The PDK used here is IHP SG13G2 with a modified .lib file: the timing, capacitance and power values were changed, while the .lef, .gds and wire RC files are unchanged. All results below are for the modified .lib, and differ from what the original PDK gives.

--- config.mk ---
export PLATFORM = ihp-sg13g2
export DESIGN_NAME = reg_file32_flat
export DESIGN_NICKNAME = d
export VERILOG_FILES = /design/src/rtl/reg_file_pkg.sv /design/src/rtl/reg_file32_if.sv /design/src/rtl/reg32.sv /design/src/rtl/reg_file_scoreboard.sv /design/src/rtl/reg_file32.sv /design/src/flat_wrapper.sv
export SDC_FILE = /design/constraint.sdc
export NUM_CORES = 2
export LEC_CHECK = 0
export BUFFER_PORTS_ARGS = -buffer_cell sg13g2_buf_1
export CAP_MARGIN = 0
export CORE_MARGIN = 18
export CORE_UTILIZATION = 56
export DETAILED_ROUTE_END_ITERATION = 12
export GPL_TIMING_DRIVEN = 0
export HOLD_SLACK_MARGIN = 0.06
export LIB_FILES = /design/modified/sg13g2_stdcell_typ_1p20V_25C.lib
export PLACE_DENSITY = 0.82
export SLEW_MARGIN = 20
export SYNTH_ARGS = -nofsm -noshare
export SYNTH_HDL_FRONTEND = slang
export SYNTH_SLANG_ARGS = --single-unit
--- constraint.sdc ---
create_clock -name clk -period 1.4 [get_ports clk]
set_clock_uncertainty 0.1 [all_clocks]
set_input_delay 0.07 -clock clk [delete_from_list [all_inputs] [get_ports clk]]
set_output_delay 0.07 -clock clk [all_outputs]
set_load 0.05 [all_outputs]
--- src/rtl/reg_file_pkg.sv ---
// Shared constants and types for the 32 x 32-bit register file.
package reg_file_pkg;
    localparam int DATA_W   = 32;
    localparam int ADDR_W   = 5;
    localparam int NUM_REGS = 2 ** ADDR_W;

    typedef logic [ADDR_W-1:0] reg_addr_t;
    typedef logic [DATA_W-1:0] reg_data_t;

    localparam reg_addr_t ZERO_REG = '0;
endpackage

--- src/rtl/reg_file32_if.sv ---
// Read/write/reserve bus of the register file.
// master = datapath (issue + writeback), slave = register file.
interface reg_file32_if;
    import reg_file_pkg::*;

    reg_addr_t rs1_addr;
    reg_data_t rs1_data;
    logic      rs1_busy;
    reg_addr_t rs2_addr;
    reg_data_t rs2_data;
    logic      rs2_busy;
    logic      wr_en;
    reg_addr_t wr_addr;
    reg_data_t wr_data;
    logic      rsv_en;
    reg_addr_t rsv_addr;
    logic      hazard;

    modport master (
        output rs1_addr, rs2_addr, wr_en, wr_addr, wr_data, rsv_en, rsv_addr,
        input  rs1_data, rs1_busy, rs2_data, rs2_busy, hazard
    );

    modport slave (
        input  rs1_addr, rs2_addr, wr_en, wr_addr, wr_data, rsv_en, rsv_addr,
        output rs1_data, rs1_busy, rs2_data, rs2_busy, hazard
    );
endinterface

--- src/rtl/reg32.sv ---
// 32-bit storage cell with load enable and async active-low clear.
module reg32
    import reg_file_pkg::*;
(
    input  logic      i_clk,
    input  logic      i_rst_n,
    input  logic      i_en,
    input  reg_data_t i_d,
    output reg_data_t o_q
);
    reg_data_t r_q;

    // Load on enable, clear on reset.
    always_ff @(posedge i_clk or negedge i_rst_n) begin
        if (!i_rst_n)  r_q <= '0;
        else if (i_en) r_q <= i_d;
    end

    assign o_q = r_q;
endmodule

--- src/rtl/reg_file_scoreboard.sv ---
// Per-register busy bits for RAW hazard detection.
// A reservation beats a same-cycle writeback to the same register, since
// the reserving instruction is the newer producer.
// With REG_FILE_BYPASS_EN, a writeback hitting a read port clears that
// port's busy in the same cycle unless the register is also re-reserved.
module reg_file_scoreboard
    import reg_file_pkg::*;
(
    input  logic      i_clk,
    input  logic      i_rst_n,
    input  logic      i_rsv_en,
    input  reg_addr_t i_rsv_addr,
    input  logic      i_wr_en,
    input  reg_addr_t i_wr_addr,
    input  reg_addr_t i_rs1_addr,
    input  reg_addr_t i_rs2_addr,
    output logic      o_rs1_busy,
    output logic      o_rs2_busy
);
    logic [NUM_REGS-1:0] r_busy;

    // Reserve sets, writeback clears, reserve has priority; busy[0] stays 0.
    always_ff @(posedge i_clk or negedge i_rst_n) begin
        if (!i_rst_n) begin
            r_busy <= '0;
        end else begin
            r_busy[0] <= 1'b0;
            for (int r = 1; r < NUM_REGS; r++) begin
                if (i_rsv_en && i_rsv_addr == reg_addr_t'(r))
                    r_busy[r] <= 1'b1;
                else if (i_wr_en && i_wr_addr == reg_addr_t'(r))
                    r_busy[r] <= 1'b0;
            end
        end
    end

`ifdef REG_FILE_BYPASS_EN
    logic w_wr_hit1, w_wr_hit2, w_rsv_hit1, w_rsv_hit2;
    assign w_wr_hit1  = i_wr_en  && (i_wr_addr  != ZERO_REG) && (i_wr_addr  == i_rs1_addr);
    assign w_wr_hit2  = i_wr_en  && (i_wr_addr  != ZERO_REG) && (i_wr_addr  == i_rs2_addr);
    assign w_rsv_hit1 = i_rsv_en && (i_rsv_addr != ZERO_REG) && (i_rsv_addr == i_rs1_addr);
    assign w_rsv_hit2 = i_rsv_en && (i_rsv_addr != ZERO_REG) && (i_rsv_addr == i_rs2_addr);
    assign o_rs1_busy = w_wr_hit1 ? w_rsv_hit1 : r_busy[i_rs1_addr];
    assign o_rs2_busy = w_wr_hit2 ? w_rsv_hit2 : r_busy[i_rs2_addr];
`else
    assign o_rs1_busy = r_busy[i_rs1_addr];
    assign o_rs2_busy = r_busy[i_rs2_addr];
`endif
endmodule

--- src/rtl/reg_file32.sv ---
// 32 x 32-bit register file: two combinational read ports, one synchronous
// write port, busy scoreboard. Register 0 reads as zero.
// Optional macro REG_FILE_BYPASS_EN forwards same-cycle writeback data and
// busy-clear to the read ports.
module reg_file32
    import reg_file_pkg::*;
(
    input  logic        clk,
    input  logic        rst,
    reg_file32_if.slave bus
);
    reg_data_t w_regs [NUM_REGS];
    reg_data_t w_rd1, w_rd2;

    assign w_regs[0] = '0;

    genvar gi;
    generate
        for (gi = 1; gi < NUM_REGS; gi++) begin : g_reg
            reg32 u_reg (
                .i_clk   (clk),
                .i_rst_n (rst),
                .i_en    (bus.wr_en && bus.wr_addr == reg_addr_t'(gi)),
                .i_d     (bus.wr_data),
                .o_q     (w_regs[gi])
            );
        end
    endgenerate

    assign w_rd1 = w_regs[bus.rs1_addr];
    assign w_rd2 = w_regs[bus.rs2_addr];

`ifdef REG_FILE_BYPASS_EN
    logic w_byp1, w_byp2;
    assign w_byp1       = bus.wr_en && (bus.wr_addr != ZERO_REG) && (bus.wr_addr == bus.rs1_addr);
    assign w_byp2       = bus.wr_en && (bus.wr_addr != ZERO_REG) && (bus.wr_addr == bus.rs2_addr);
    assign bus.rs1_data = w_byp1 ? bus.wr_data : w_rd1;
    assign bus.rs2_data = w_byp2 ? bus.wr_data : w_rd2;
`else
    assign bus.rs1_data = w_rd1;
    assign bus.rs2_data = w_rd2;
`endif

    logic w_rs1_busy, w_rs2_busy;

    reg_file_scoreboard u_sb (
        .i_clk      (clk),
        .i_rst_n    (rst),
        .i_rsv_en   (bus.rsv_en),
        .i_rsv_addr (bus.rsv_addr),
        .i_wr_en    (bus.wr_en),
        .i_wr_addr  (bus.wr_addr),
        .i_rs1_addr (bus.rs1_addr),
        .i_rs2_addr (bus.rs2_addr),
        .o_rs1_busy (w_rs1_busy),
        .o_rs2_busy (w_rs2_busy)
    );

    assign bus.rs1_busy = w_rs1_busy;
    assign bus.rs2_busy = w_rs2_busy;
    assign bus.hazard   = w_rs1_busy | w_rs2_busy;
endmodule
--- src/flat_wrapper.sv ---
// flat-port wrapper written by rule: the top's interface ports become plain ports
module reg_file32_flat import reg_file_pkg::*;
  (clk, rst, bus_rs1_addr, bus_rs2_addr, bus_wr_en, bus_wr_addr, bus_wr_data, bus_rsv_en, bus_rsv_addr, bus_rs1_data, bus_rs1_busy, bus_rs2_data, bus_rs2_busy, bus_hazard);
  reg_file32_if bus_i ();
  input  logic clk;
  input  logic rst;
  input wire logic [$bits(bus_i.rs1_addr)-1:0] bus_rs1_addr;
  input wire logic [$bits(bus_i.rs2_addr)-1:0] bus_rs2_addr;
  input wire logic [$bits(bus_i.wr_en)-1:0] bus_wr_en;
  input wire logic [$bits(bus_i.wr_addr)-1:0] bus_wr_addr;
  input wire logic [$bits(bus_i.wr_data)-1:0] bus_wr_data;
  input wire logic [$bits(bus_i.rsv_en)-1:0] bus_rsv_en;
  input wire logic [$bits(bus_i.rsv_addr)-1:0] bus_rsv_addr;
  output wire logic [$bits(bus_i.rs1_data)-1:0] bus_rs1_data;
  output wire logic [$bits(bus_i.rs1_busy)-1:0] bus_rs1_busy;
  output wire logic [$bits(bus_i.rs2_data)-1:0] bus_rs2_data;
  output wire logic [$bits(bus_i.rs2_busy)-1:0] bus_rs2_busy;
  output wire logic [$bits(bus_i.hazard)-1:0] bus_hazard;
  assign bus_i.rs1_addr = bus_rs1_addr;
  assign bus_i.rs2_addr = bus_rs2_addr;
  assign bus_i.wr_en = bus_wr_en;
  assign bus_i.wr_addr = bus_wr_addr;
  assign bus_i.wr_data = bus_wr_data;
  assign bus_i.rsv_en = bus_rsv_en;
  assign bus_i.rsv_addr = bus_rsv_addr;
  assign bus_rs1_data = bus_i.rs1_data;
  assign bus_rs1_busy = bus_i.rs1_busy;
  assign bus_rs2_data = bus_i.rs2_data;
  assign bus_rs2_busy = bus_i.rs2_busy;
  assign bus_hazard = bus_i.hazard;
  reg_file32 u_core (.clk(clk), .rst(rst), .bus(bus_i));
endmodule
--- ihp-sg13g2_excerpts/config.mk ---
# Excerpt of ihp-sg13g2/config.mk
# The design's config.mk overrides what is set with ?=.
export DONT_USE_CELLS += \
sg13g2_lgcp_1 \
sg13g2_sighold \
sg13g2_slgcp_1 \
sg13g2_dfrbp_2
export MIN_ROUTING_LAYER    ?= Metal2
export MAX_ROUTING_LAYER    ?= Metal5
--- ihp-sg13g2_excerpts/tech.lef ---
# Excerpt of ihp-sg13g2/lef/sg13g2_tech.lef
LAYER Metal2
  TYPE ROUTING ;
  DIRECTION VERTICAL ;
  PITCH 0.48 ;
  WIDTH 0.20 ;
END Metal2
LAYER Metal3
  TYPE ROUTING ;
  DIRECTION HORIZONTAL ;
  PITCH 0.42 ;
  WIDTH 0.20 ;
END Metal3
LAYER Metal4
  TYPE ROUTING ;
  DIRECTION VERTICAL ;
  PITCH 0.48 ;
  WIDTH 0.20 ;
END Metal4
LAYER Metal5
  TYPE ROUTING ;
  DIRECTION HORIZONTAL ;
  PITCH 0.42 ;
  WIDTH 0.20 ;
END Metal5
# Excerpt of ihp-sg13g2/lef/sg13g2_stdcell.lef
SITE CoreSite
  CLASS CORE ;
  SIZE 0.48 BY 3.78 ;
END CoreSite
--- ihp-sg13g2_excerpts/setRC.tcl ---
# Excerpt of ihp-sg13g2/setRC.tcl
# kohm/um and pF/um, for estimates until the routed wires are extracted.
set_layer_rc -layer Metal2 -resistance 2.53519E-03 -capacitance 1.69121E-04
set_layer_rc -layer Metal3 -resistance 1.54329E-03 -capacitance 1.82832E-04
set_layer_rc -layer Metal4 -resistance 6.31424E-04 -capacitance 1.66454E-04
set_layer_rc -layer Metal5 -resistance 6.84051E-04 -capacitance 8.57431E-05
set_wire_rc -signal -resistance 2.07259E-03 -capacitance 1.73072E-04
set_wire_rc -clock -resistance 2.48603E-03 -capacitance 1.44812E-04
--- ihp-sg13g2_excerpts/modified/cells.lib ---
/* Modified .lib (not the original IHP SG13G2 values) */
/* Excerpt of the modified library that the flow read. It holds, for a selection of cell families,
   the type with the most instances after synthesis. Some cells of the worst setup path after layout
   are included. Some of that path's arcs have their delay table, with only the index points near
   the path's slews and loads. Of an arc's conditions, only those that set its delay on the path are
   kept. The other tables are samples, cut to their first index points. Other cells, attributes and
   tables are omitted. */
/* /design/modified/sg13g2_stdcell_typ_1p20V_25C.lib (modified) */
library (sg13g2_stdcell_typ_1p20V_25C) {
  delay_model : table_lookup;
  capacitive_load_unit (1,pf);
  leakage_power_unit : "1pW";
  time_unit : "1ns";
  voltage_unit : "1V";
  nom_voltage : 1.2;
  power_lut_template (POWER_7x7ds1) {
    variable_1 : input_transition_time;
    variable_2 : total_output_net_capacitance;
  }
  lu_table_template (TIMING_DELAY_7x7ds1) {
    variable_1 : input_net_transition;
    variable_2 : total_output_net_capacitance;
  }
  power_lut_template (passive_POWER_7x1ds1) {
    variable_1 : input_transition_time;
  }
  cell (sg13g2_a221oi_1) {
    area : 14.5152;
    pin (Y) {
      direction : "output";
      function : "!((A1*A2)+(B1*B2)+C1)";
      timing () {
        related_pin : "B1";
        timing_sense : negative_unate;
        timing_type : combinational;
        when : "(A1 * !A2 * B2 * !C1)";
        cell_rise (TIMING_DELAY_7x7ds1) {
          index_1 ("0.0186, 0.0966, 0.174");
          index_2 ("0.001, 0.0234, 0.039, 0.0648");
          values ( \
            "0.131701, 0.4088, 0.598626, 0.912104", \
            "0.168505, 0.449811, 0.640461, 0.954792", \
            "0.195389, 0.485645, 0.676774, 0.991589" \
          );
        }
      }
      timing () {
        related_pin : "C1";
        timing_sense : negative_unate;
        timing_type : combinational;
        when : "(!A1 * !A2 * B1 * !B2)";
        cell_fall (TIMING_DELAY_7x7ds1) {
          index_1 ("0.6408, 1.263");
          index_2 ("0.001, 0.0234");
          values ( \
            "0.144492, 0.397888", \
            "0.182575, 0.544916" \
          );
        }
      }
    }
    pin (A1) {
      direction : "input";
      capacitance : 0.00207658;
    }
    pin (A2) {
      direction : "input";
      capacitance : 0.00210173;
    }
    pin (B1) {
      direction : "input";
      capacitance : 0.00204717;
    }
    pin (B2) {
      direction : "input";
      capacitance : 0.00211441;
    }
    pin (C1) {
      direction : "input";
      capacitance : 0.00199913;
    }
  }
  cell (sg13g2_a22oi_1) {
    area : 10.8486;
    cell_leakage_power : 118.035;
    pin (Y) {
      direction : "output";
      function : "!((A1*A2)+(B1*B2))";
      internal_power () {
        related_pin : "B2";
        rise_power (POWER_7x7ds1) {
          index_1 ("0.0186, 0.0966");
          index_2 ("0.001, 0.0234, 0.039");
          values ( \
            "0.00484519, 0.00530271, 0.00528062", \
            "0.00434936, 0.00487933, 0.00499245" \
          );
        }
      }
    }
    pin (A1) {
      direction : "input";
      capacitance : 0.00217253;
    }
    pin (A2) {
      direction : "input";
      capacitance : 0.00216698;
    }
    pin (B1) {
      direction : "input";
      capacitance : 0.00212651;
    }
    pin (B2) {
      direction : "input";
      capacitance : 0.00211077;
    }
  }
  cell (sg13g2_and2_1) {
    area : 9.072;
    cell_leakage_power : 184.397;
    pin (X) {
      direction : "output";
      function : "(A*B)";
      timing () {
        related_pin : "A";
        timing_sense : positive_unate;
        timing_type : combinational;
        cell_rise (TIMING_DELAY_7x7ds1) {
          index_1 ("0.0186, 0.0966");
          index_2 ("0.001, 0.0234, 0.039");
          values ( \
            "0.0974573, 0.198571, 0.262814", \
            "0.144776, 0.24732, 0.311452" \
          );
        }
      }
    }
    pin (A) {
      direction : "input";
      capacitance : 0.00264426;
    }
    pin (B) {
      direction : "input";
      capacitance : 0.00263756;
    }
  }
  cell (sg13g2_buf_1) {
    area : 7.2576;
    cell_leakage_power : 93.7694;
    pin (X) {
      direction : "output";
      function : "A";
    }
    pin (A) {
      direction : "input";
      capacitance : 0.00239919;
    }
  }
  cell (sg13g2_buf_4) {
    area : 14.5152;
    pin (X) {
      direction : "output";
      function : "A";
      timing () {
        related_pin : "A";
        timing_sense : positive_unate;
        timing_type : combinational;
        cell_fall (TIMING_DELAY_7x7ds1) {
          index_1 ("0.174, 0.3294, 0.6408");
          index_2 ("0.001, 0.0936");
          values ( \
            "0.15192, 0.234022", \
            "0.194766, 0.282776", \
            "0.25138, 0.350778" \
          );
        }
      }
    }
    pin (A) {
      direction : "input";
      capacitance : 0.00392428;
    }
  }
  cell (sg13g2_dfrbpq_1) {
    area : 48.9888;
    cell_leakage_power : 541.147;
    pin (Q) {
      direction : "output";
      function : "IQ";
      timing () {
        related_pin : "CLK";
        timing_sense : non_unate;
        timing_type : rising_edge;
        cell_fall (TIMING_DELAY_7x7ds1) {
          index_1 ("0.0186, 0.0966");
          index_2 ("0.001, 0.0234");
          values ( \
            "0.246856, 0.334589", \
            "0.30703, 0.394965" \
          );
        }
      }
    }
    pin (CLK) {
      direction : "input";
      capacitance : 0.00221574;
      internal_power () {
        rise_power (passive_POWER_7x1ds1) {
          index_1 ("0.0186, 0.0966");
          values ( \
            "0.0145818, 0.0140719" \
          );
        }
      }
    }
    pin (D) {
      direction : "input";
      capacitance : 0.0011357;
    }
    pin (RESET_B) {
      direction : "input";
      capacitance : 0.00406933;
    }
    ff (IQ,IQN) {
      clear : "RESET_B'";
      clocked_on : "CLK";
      next_state : "D";
    }
  }
  cell (sg13g2_inv_1) {
    area : 5.4432;
    cell_leakage_power : 82.5342;
    pin (Y) {
      direction : "output";
      function : "!(A)";
      timing () {
        related_pin : "A";
        timing_sense : negative_unate;
        timing_type : combinational;
        cell_rise (TIMING_DELAY_7x7ds1) {
          index_1 ("0.0186, 0.0966");
          index_2 ("0.001, 0.0234, 0.039");
          values ( \
            "0.031464, 0.129892, 0.19605", \
            "0.0609451, 0.19489, 0.263683" \
          );
        }
      }
    }
    pin (A) {
      direction : "input";
      capacitance : 0.00206456;
    }
  }
  cell (sg13g2_mux2_1) {
    area : 18.144;
    cell_leakage_power : 381.825;
    pin (X) {
      direction : "output";
      function : "(!S*A0)+(S*A1)";
      timing () {
        related_pin : "A0";
        timing_sense : positive_unate;
        timing_type : combinational;
        cell_fall (TIMING_DELAY_7x7ds1) {
          index_1 ("0.0186, 0.0966");
          index_2 ("0.001, 0.0234");
          values ( \
            "0.112735, 0.199075", \
            "0.149388, 0.236993" \
          );
        }
      }
      internal_power () {
        related_pin : "S";
        rise_power (POWER_7x7ds1) {
          index_1 ("0.0186, 0.0966, 0.174");
          index_2 ("0.001, 0.0234");
          values ( \
            "0.0123444, 0.012862", \
            "0.0122202, 0.0127116", \
            "0.0121778, 0.0125728" \
          );
        }
      }
    }
    pin (A0) {
      direction : "input";
      capacitance : 0.00194638;
    }
    pin (A1) {
      direction : "input";
      capacitance : 0.00201923;
    }
    pin (S) {
      direction : "input";
      capacitance : 0.00353522;
    }
  }
  cell (sg13g2_nand2_1) {
    area : 7.2576;
    cell_leakage_power : 105.619;
    pin (Y) {
      direction : "output";
      function : "!(A*B)";
      timing () {
        related_pin : "A";
        timing_sense : negative_unate;
        timing_type : combinational;
        cell_rise (TIMING_DELAY_7x7ds1) {
          index_1 ("0.0186, 0.0966, 0.174");
          index_2 ("0.001, 0.0234, 0.039");
          values ( \
            "0.0293062, 0.11205, 0.167824", \
            "0.0563802, 0.167072, 0.224835", \
            "0.0698913, 0.210667, 0.27533" \
          );
        }
      }
    }
    pin (A) {
      direction : "input";
      capacitance : 0.00297251;
    }
    pin (B) {
      direction : "input";
      capacitance : 0.00306746;
    }
  }
  cell (sg13g2_nor2_1) {
    area : 7.2576;
    cell_leakage_power : 74.6312;
    pin (Y) {
      direction : "output";
      function : "!(A+B)";
      timing () {
        related_pin : "B";
        timing_sense : negative_unate;
        timing_type : combinational;
        cell_fall (TIMING_DELAY_7x7ds1) {
          index_1 ("0.174, 0.3294");
          index_2 ("0.001, 0.0234");
          values ( \
            "0.08127, 0.229694", \
            "0.102615, 0.306283" \
          );
        }
      }
    }
    pin (A) {
      direction : "input";
      capacitance : 0.00255417;
    }
    pin (B) {
      direction : "input";
      capacitance : 0.00245201;
    }
  }
  cell (sg13g2_o21ai_1) {
    area : 9.072;
    cell_leakage_power : 183.628;
    pin (Y) {
      direction : "output";
      function : "!((A1+A2)*B1)";
      timing () {
        related_pin : "A1";
        timing_sense : negative_unate;
        timing_type : combinational;
        cell_rise (TIMING_DELAY_7x7ds1) {
          index_1 ("0.0186, 0.0966");
          index_2 ("0.001, 0.0234, 0.039");
          values ( \
            "0.0915729, 0.306369, 0.453448", \
            "0.130627, 0.350764, 0.498231" \
          );
        }
      }
    }
    pin (A1) {
      direction : "input";
      capacitance : 0.00330412;
    }
    pin (A2) {
      direction : "input";
      capacitance : 0.00327379;
    }
    pin (B1) {
      direction : "input";
      capacitance : 0.00314544;
    }
  }
  cell (sg13g2_or2_1) {
    area : 9.072;
    cell_leakage_power : 139.023;
    pin (X) {
      direction : "output";
      function : "(A+B)";
      timing () {
        related_pin : "A";
        timing_sense : positive_unate;
        timing_type : combinational;
        cell_rise (TIMING_DELAY_7x7ds1) {
          index_1 ("0.0186, 0.0966");
          index_2 ("0.001, 0.0234, 0.039");
          values ( \
            "0.0636944, 0.138245, 0.187325", \
            "0.105689, 0.180832, 0.229971" \
          );
        }
      }
    }
    pin (A) {
      direction : "input";
      capacitance : 0.00261688;
    }
    pin (B) {
      direction : "input";
      capacitance : 0.00243495;
    }
  }
}
# results with the modified .lib
Use of the excerpt's cells after synthesis.
Instances and area: mux2_1 (count 1213, area 22008.7 um2); dfrbpq_1 (count 1023, area 50115.5 um2); buf_1 (count 162, area 1175.7 um2); a22oi_1 (count 120, area 1301.8 um2); buf_4 (count 118, area 1712.8 um2); o21ai_1 (count 111, area 1007.0 um2); nand2_1 (count 109, area 791.1 um2); a221oi_1 (count 76, area 1103.2 um2); nor2_1 (count 37, area 268.5 um2); inv_1 (count 25, area 136.1 um2); and2_1 (count 7, area 63.5 um2); or2_1 (count 4, area 36.3 um2); other types (18) (count 842, area 23111.8 um2); all cells (count 3847, area 102832.0 um2).

Cell delays on the worst setup path of the routed design. With extracted wires. A load is pins plus wire; the timer also models wire resistance, so a delay can differ from the table's value at that load.

Path kind: register to output. Clock arrival at the launching flip-flop: 0.5265 ns.

Arc by arc: dfrbpq_1 (pins CLK to Q, edge in and out rise to fall, input wire delay 0.0000 ns, input slew 0.0285 ns, fanout 2, load capacitance 0.0098 pF, arc delay 0.2887 ns, arrival at the output 0.8152 ns); mux2_1 (pins A0 to X, edge in and out fall to fall, input wire delay 0.0001 ns, input slew 0.0618 ns, fanout 1, load capacitance 0.0034 pF, arc delay 0.1425 ns, arrival at the output 0.9578 ns); a221oi_1 (pins B1 to Y, edge in and out fall to rise, input wire delay 0.0000 ns, input slew 0.0426 ns, fanout 1, load capacitance 0.0090 pF, arc delay 0.2418 ns, arrival at the output 1.1997 ns); nor2_1 (pins B to Y, edge in and out rise to fall, input wire delay 0.0001 ns, input slew 0.2433 ns, fanout 1, load capacitance 0.0030 pF, arc delay 0.1060 ns, arrival at the output 1.3058 ns); a221oi_1 (pins B1 to Y, edge in and out fall to rise, input wire delay 0.0000 ns, input slew 0.1418 ns, fanout 1, load capacitance 0.0450 pF, arc delay 0.7336 ns, arrival at the output 2.0394 ns); a221oi_1 (pins C1 to Y, edge in and out rise to fall, input wire delay 0.0027 ns, input slew 0.8398 ns, fanout 1, load capacitance 0.0130 pF, arc delay 0.3116 ns, arrival at the output 2.3537 ns); buf_4 (pins A to X, edge in and out fall to fall, input wire delay 0.0003 ns, input slew 0.2755 ns, fanout 1, load capacitance 0.0525 pF, arc delay 0.2273 ns, arrival at the output 2.5812 ns).

Data arrival time: 2.5819 ns. Required time: 1.2300 ns. Setup slack: -1.3519 ns.

# results with the modified .lib
==> reports/qor.txt <==
Number of filler instances in the final layout: 6978
Cell type of the slowest stage on the worst timing path: a221oi_1
Routing usage on Metal3: 31.4%
Portion of netlist area occupied by mux cells: 38.2%
Placeable Area: 0.183 mm²
Unrepaired setup endpoints after global routing: true
Largest net degree at the start of global routing: 17
Post-Synthesis Net Count: 3903
First-pass DRT Iterations: 5
Area of all sequential standard cells: 0.0504 mm²
Min Hold Slack: 113 ps
Sequential cell area fraction in the yosys report: 48.7%
Vias per cell: 9.28
# Max-Cap Violations: 0
Diodes inserted: 0
Crit path arrival time: 2580 ps
Number of H-tree levels: 5
Global routing usage summed across all routing layers: 19.9%
Sum of routed wire length over all layers: 346 mm
Final-layout setup total negative slack: -64800 ps
Wirelength per Cell: 71.7 µm
Starting utilization of the core area: 56.2%
Global-route wire length before repair: 452 mm
Count of yosys warnings during synthesis: 1
Final nets: 4881
Violated checks: fanout limit, setup timing
Cell-by-cell listing of the critical path: mux2_1 > a221oi_1 > nor2_1 > a221oi_1 > a221oi_1 > buf_4
GPL Wtd Cong: 0.547
Total clock buffers created by CTS: 177
Vert. Die Dim: 465 µm
Number of placement rows: 113
Largest family of logic cells by synthesized area: multiplexers
Signed area change from the synthesized netlist to the final layout: 20.0%
Maximum fanout along the worst path: 2
Area enclosed by the die boundary: 0.216 mm²
GR Layer Usage Metal4: 6.49%
Synth cell types: 30
Yosys top cell by area: dfrbpq_1
Number of well taps: 0
Count of mapped cells out of synthesis: 3847
Layout cell share with drive strength beyond 1: 24.2%
Metal2 usage in global routing: 42.6%
Max-fanout violation count: 1
DP Wirelength: 260 mm
Reg clk slew, reported paths: 30 ps
Die Span X: 465 µm
Startpoint class of the critical path: flop
Parity-gate share of the synthesized area counting xor and xnor cells: 0%
Worst-case clock buffer depth: 4
Clock tree from TritonCTS: done
Top cells by area in the synthesized netlist: dfrbpq_1 49%, mux2_1 21%, mux4_1 17%
Minimum setup slack in the final design: -1350 ps
Remaining DRCs: 0
Power density of the placed cells: 993 mW/mm²
Num ports: 123
Kind of end point of the critical path: output port
Vias in the first global route: 41871
Overall overflow remaining after global route: 0
Pin slew with the least headroom to its limit: 843 ps
Number of antenna violations at the first check in global routing: 1
DRT antenna net count: 0
CP max stage delay: 730 ps
Flop and latch count out of synthesis: 1023
Starting DRC count in detailed routing: 6079
Shortest clock period the worst path allows after layout: 2750 ps
Period Utilization, post-route: 197%
Synth top area share: 48.7%
Leak pwr: 6690 nW
Number of max-slew violations in the final report: 0
Crit path required time: 1230 ps
Peak Freq: 363 MHz
Synthesized area: 0.103 mm²
Compound-Gate Fraction of Synth Area: 3.61%
Maximum ir drop on the vdd rail: 61100 µV
Final Setup Violations: 257
Number of vias in the routed layout: 44772
Top cell by count, worst path: a221oi_1
HP Class: in -> reg
Total area of multi-input combinational cells: 0.0460 mm²
Start-to-end type of the worst setup path: reg -> out
Root Buffer: buf_16
Post-synthesis simple-gate area fraction: 2.50%
Clk sinks: 1023
Status: complete, but fails checks
Final hold viol count: 0
Mean instance size in the synthesized netlist: 26.7 µm²
Insertion delay to the later sink of the worst-skew pair: 530 ps
Number of buffers inserted by port buffering: 75
Most used routing layer in global routing: Metal2
Headroom to the max-slew limit: 66.4%
-- power by group --
group / switching (mW) / internal [mW]
logic: 6.44 / 12.2
registers: 2.64 / 62.2
clock network: 9.13 / 30.0
total: 18.2 / 104
-- flip-flops by register name, summed over array words and instances, names as in the netlist --
register / count
u_core.g.u_reg.o_q: 992
u_core.u_sb.r_busy: 31
-- path summary, 6_finish.rpt --
| path | startpoint | to | slack [ps] | cells after the start |
|---|---|---|---|---|
| min | bus_wr_addr[1] | u_core.g_reg[7].u_reg.o_q[0] | 110 | 6 |
| max reg2reg | u_core.g_reg[20].u_reg.o_q[29] | u_core.g_reg[20].u_reg.o_q[29] | 360 | 3 |
| min reg2reg | u_core.u_sb.r_busy[12] | u_core.u_sb.r_busy[12] | 370 | 2 |
| min in group asynchronous | rst | u_core.g_reg[3].u_reg.o_q[4] | 250 | 2 |
| max | u_core.g_reg[1].u_reg.o_q[19] | bus_rs2_data[19] | -1350 | 6 |
| max in group asynchronous | rst | u_core.g_reg[7].u_reg.o_q[14] | -70 | 6 |
-- cells by family after synthesis --
group | Yosys count
muxes | 1667
DFF | 1023
buffers and inverters | 518
AOI/OAI and AO/OA | 340
and+or+nand+nor | 299
-- timing repair --
action                                   CTS  global route
hold buffers                              50             1
setup buffers                             79            36
pin swaps                                151           113
endpoints found under the setup margin  1471           655
gates resized for setup                  927           182
endpoints found under the hold margin    456             3
-- synth_stat cells --
cell type  count
nor2b_1       19
mux2_1      1213
or2_1          4
nor4_2         1
o21ai_1      111
nand4_1        5
nand2b_2       2
buf_16        14
buf_1        162
nand3b_1       1
and4_1         1
a221oi_1      76
inv_1         25
nand2b_1      54
a22oi_1      120
nor3_1         7
buf_8        115
and2_1         7
nor2b_2        5
dfrbpq_1    1023
a21oi_1       33
nor2_1        37
nor2_2        17
nor3_2         4
buf_4        118
nand3_1       26
inv_2          2
buf_2         82
nand2_1      109
mux4_1       454
-- per-stage QoR --
stage | power (mW) | utilization [%] | setup WS, ps | instances | cell area, µm²
CTS | 121 | 67.0 | -1350 | 4795 | 123000
global route | 124 | 67.5 | -1420 | 4824 | 123000
global placement | 81.8 | 57.0 | -26080 | 3922 | 104000
floorplan | 75.5 | - | -393 | 3847 | 104000
finish | 123 | 67.5 | -1350 | 4824 | 123000
detailed placement | 80.6 | 59.2 | -3280 | 4489 | 108000
-- placed cells by master, fill, tap and decap left out, types with 45 or more instances in the layout --
cell type,netlist,final
dlygate4sd3_1,0,45
a221oi_1,76,76
nand2b_1,54,53
a22oi_1,120,120
buf_2,82,178
mux2_1,1213,1210
buf_1,162,513
buf_4,118,201
buf_8,115,279
o21ai_1,111,111
dfrbpq_2,0,135
buf_16,14,248
nand2_2,0,46
dfrbpq_1,1023,888
nand2_1,109,63
mux4_1,454,454
-- layer usage --
metal / wire length [µm] / up-vias / share of wire (%)
Metal1: - / 17978 / -
Metal2: 140000 / 22184 / 40
Metal3: 149000 / 4201 / 43
Metal4: 51300 / 409 / 15
Metal5: 6240 / - / 1.8
-- critical path, delay by kind of cell, from the launching register on --
kind            cells  cell delay, ps
buf+inv             1             230
compound gates      3            1280
mux                 1             140
flops               1             290
simple gates        1             110
-- area by class of cell --
class	count	area share, %
Inverter	27	0.128
Sequential cell	1023	40.8
Clock buffer	178	6.51
Buffer	489	6.90
Timing Repair Buffer	801	8.37
Multi-Input combinational cell	2306	37.3
Note: power is estimated with default switching activity, not from simulation.
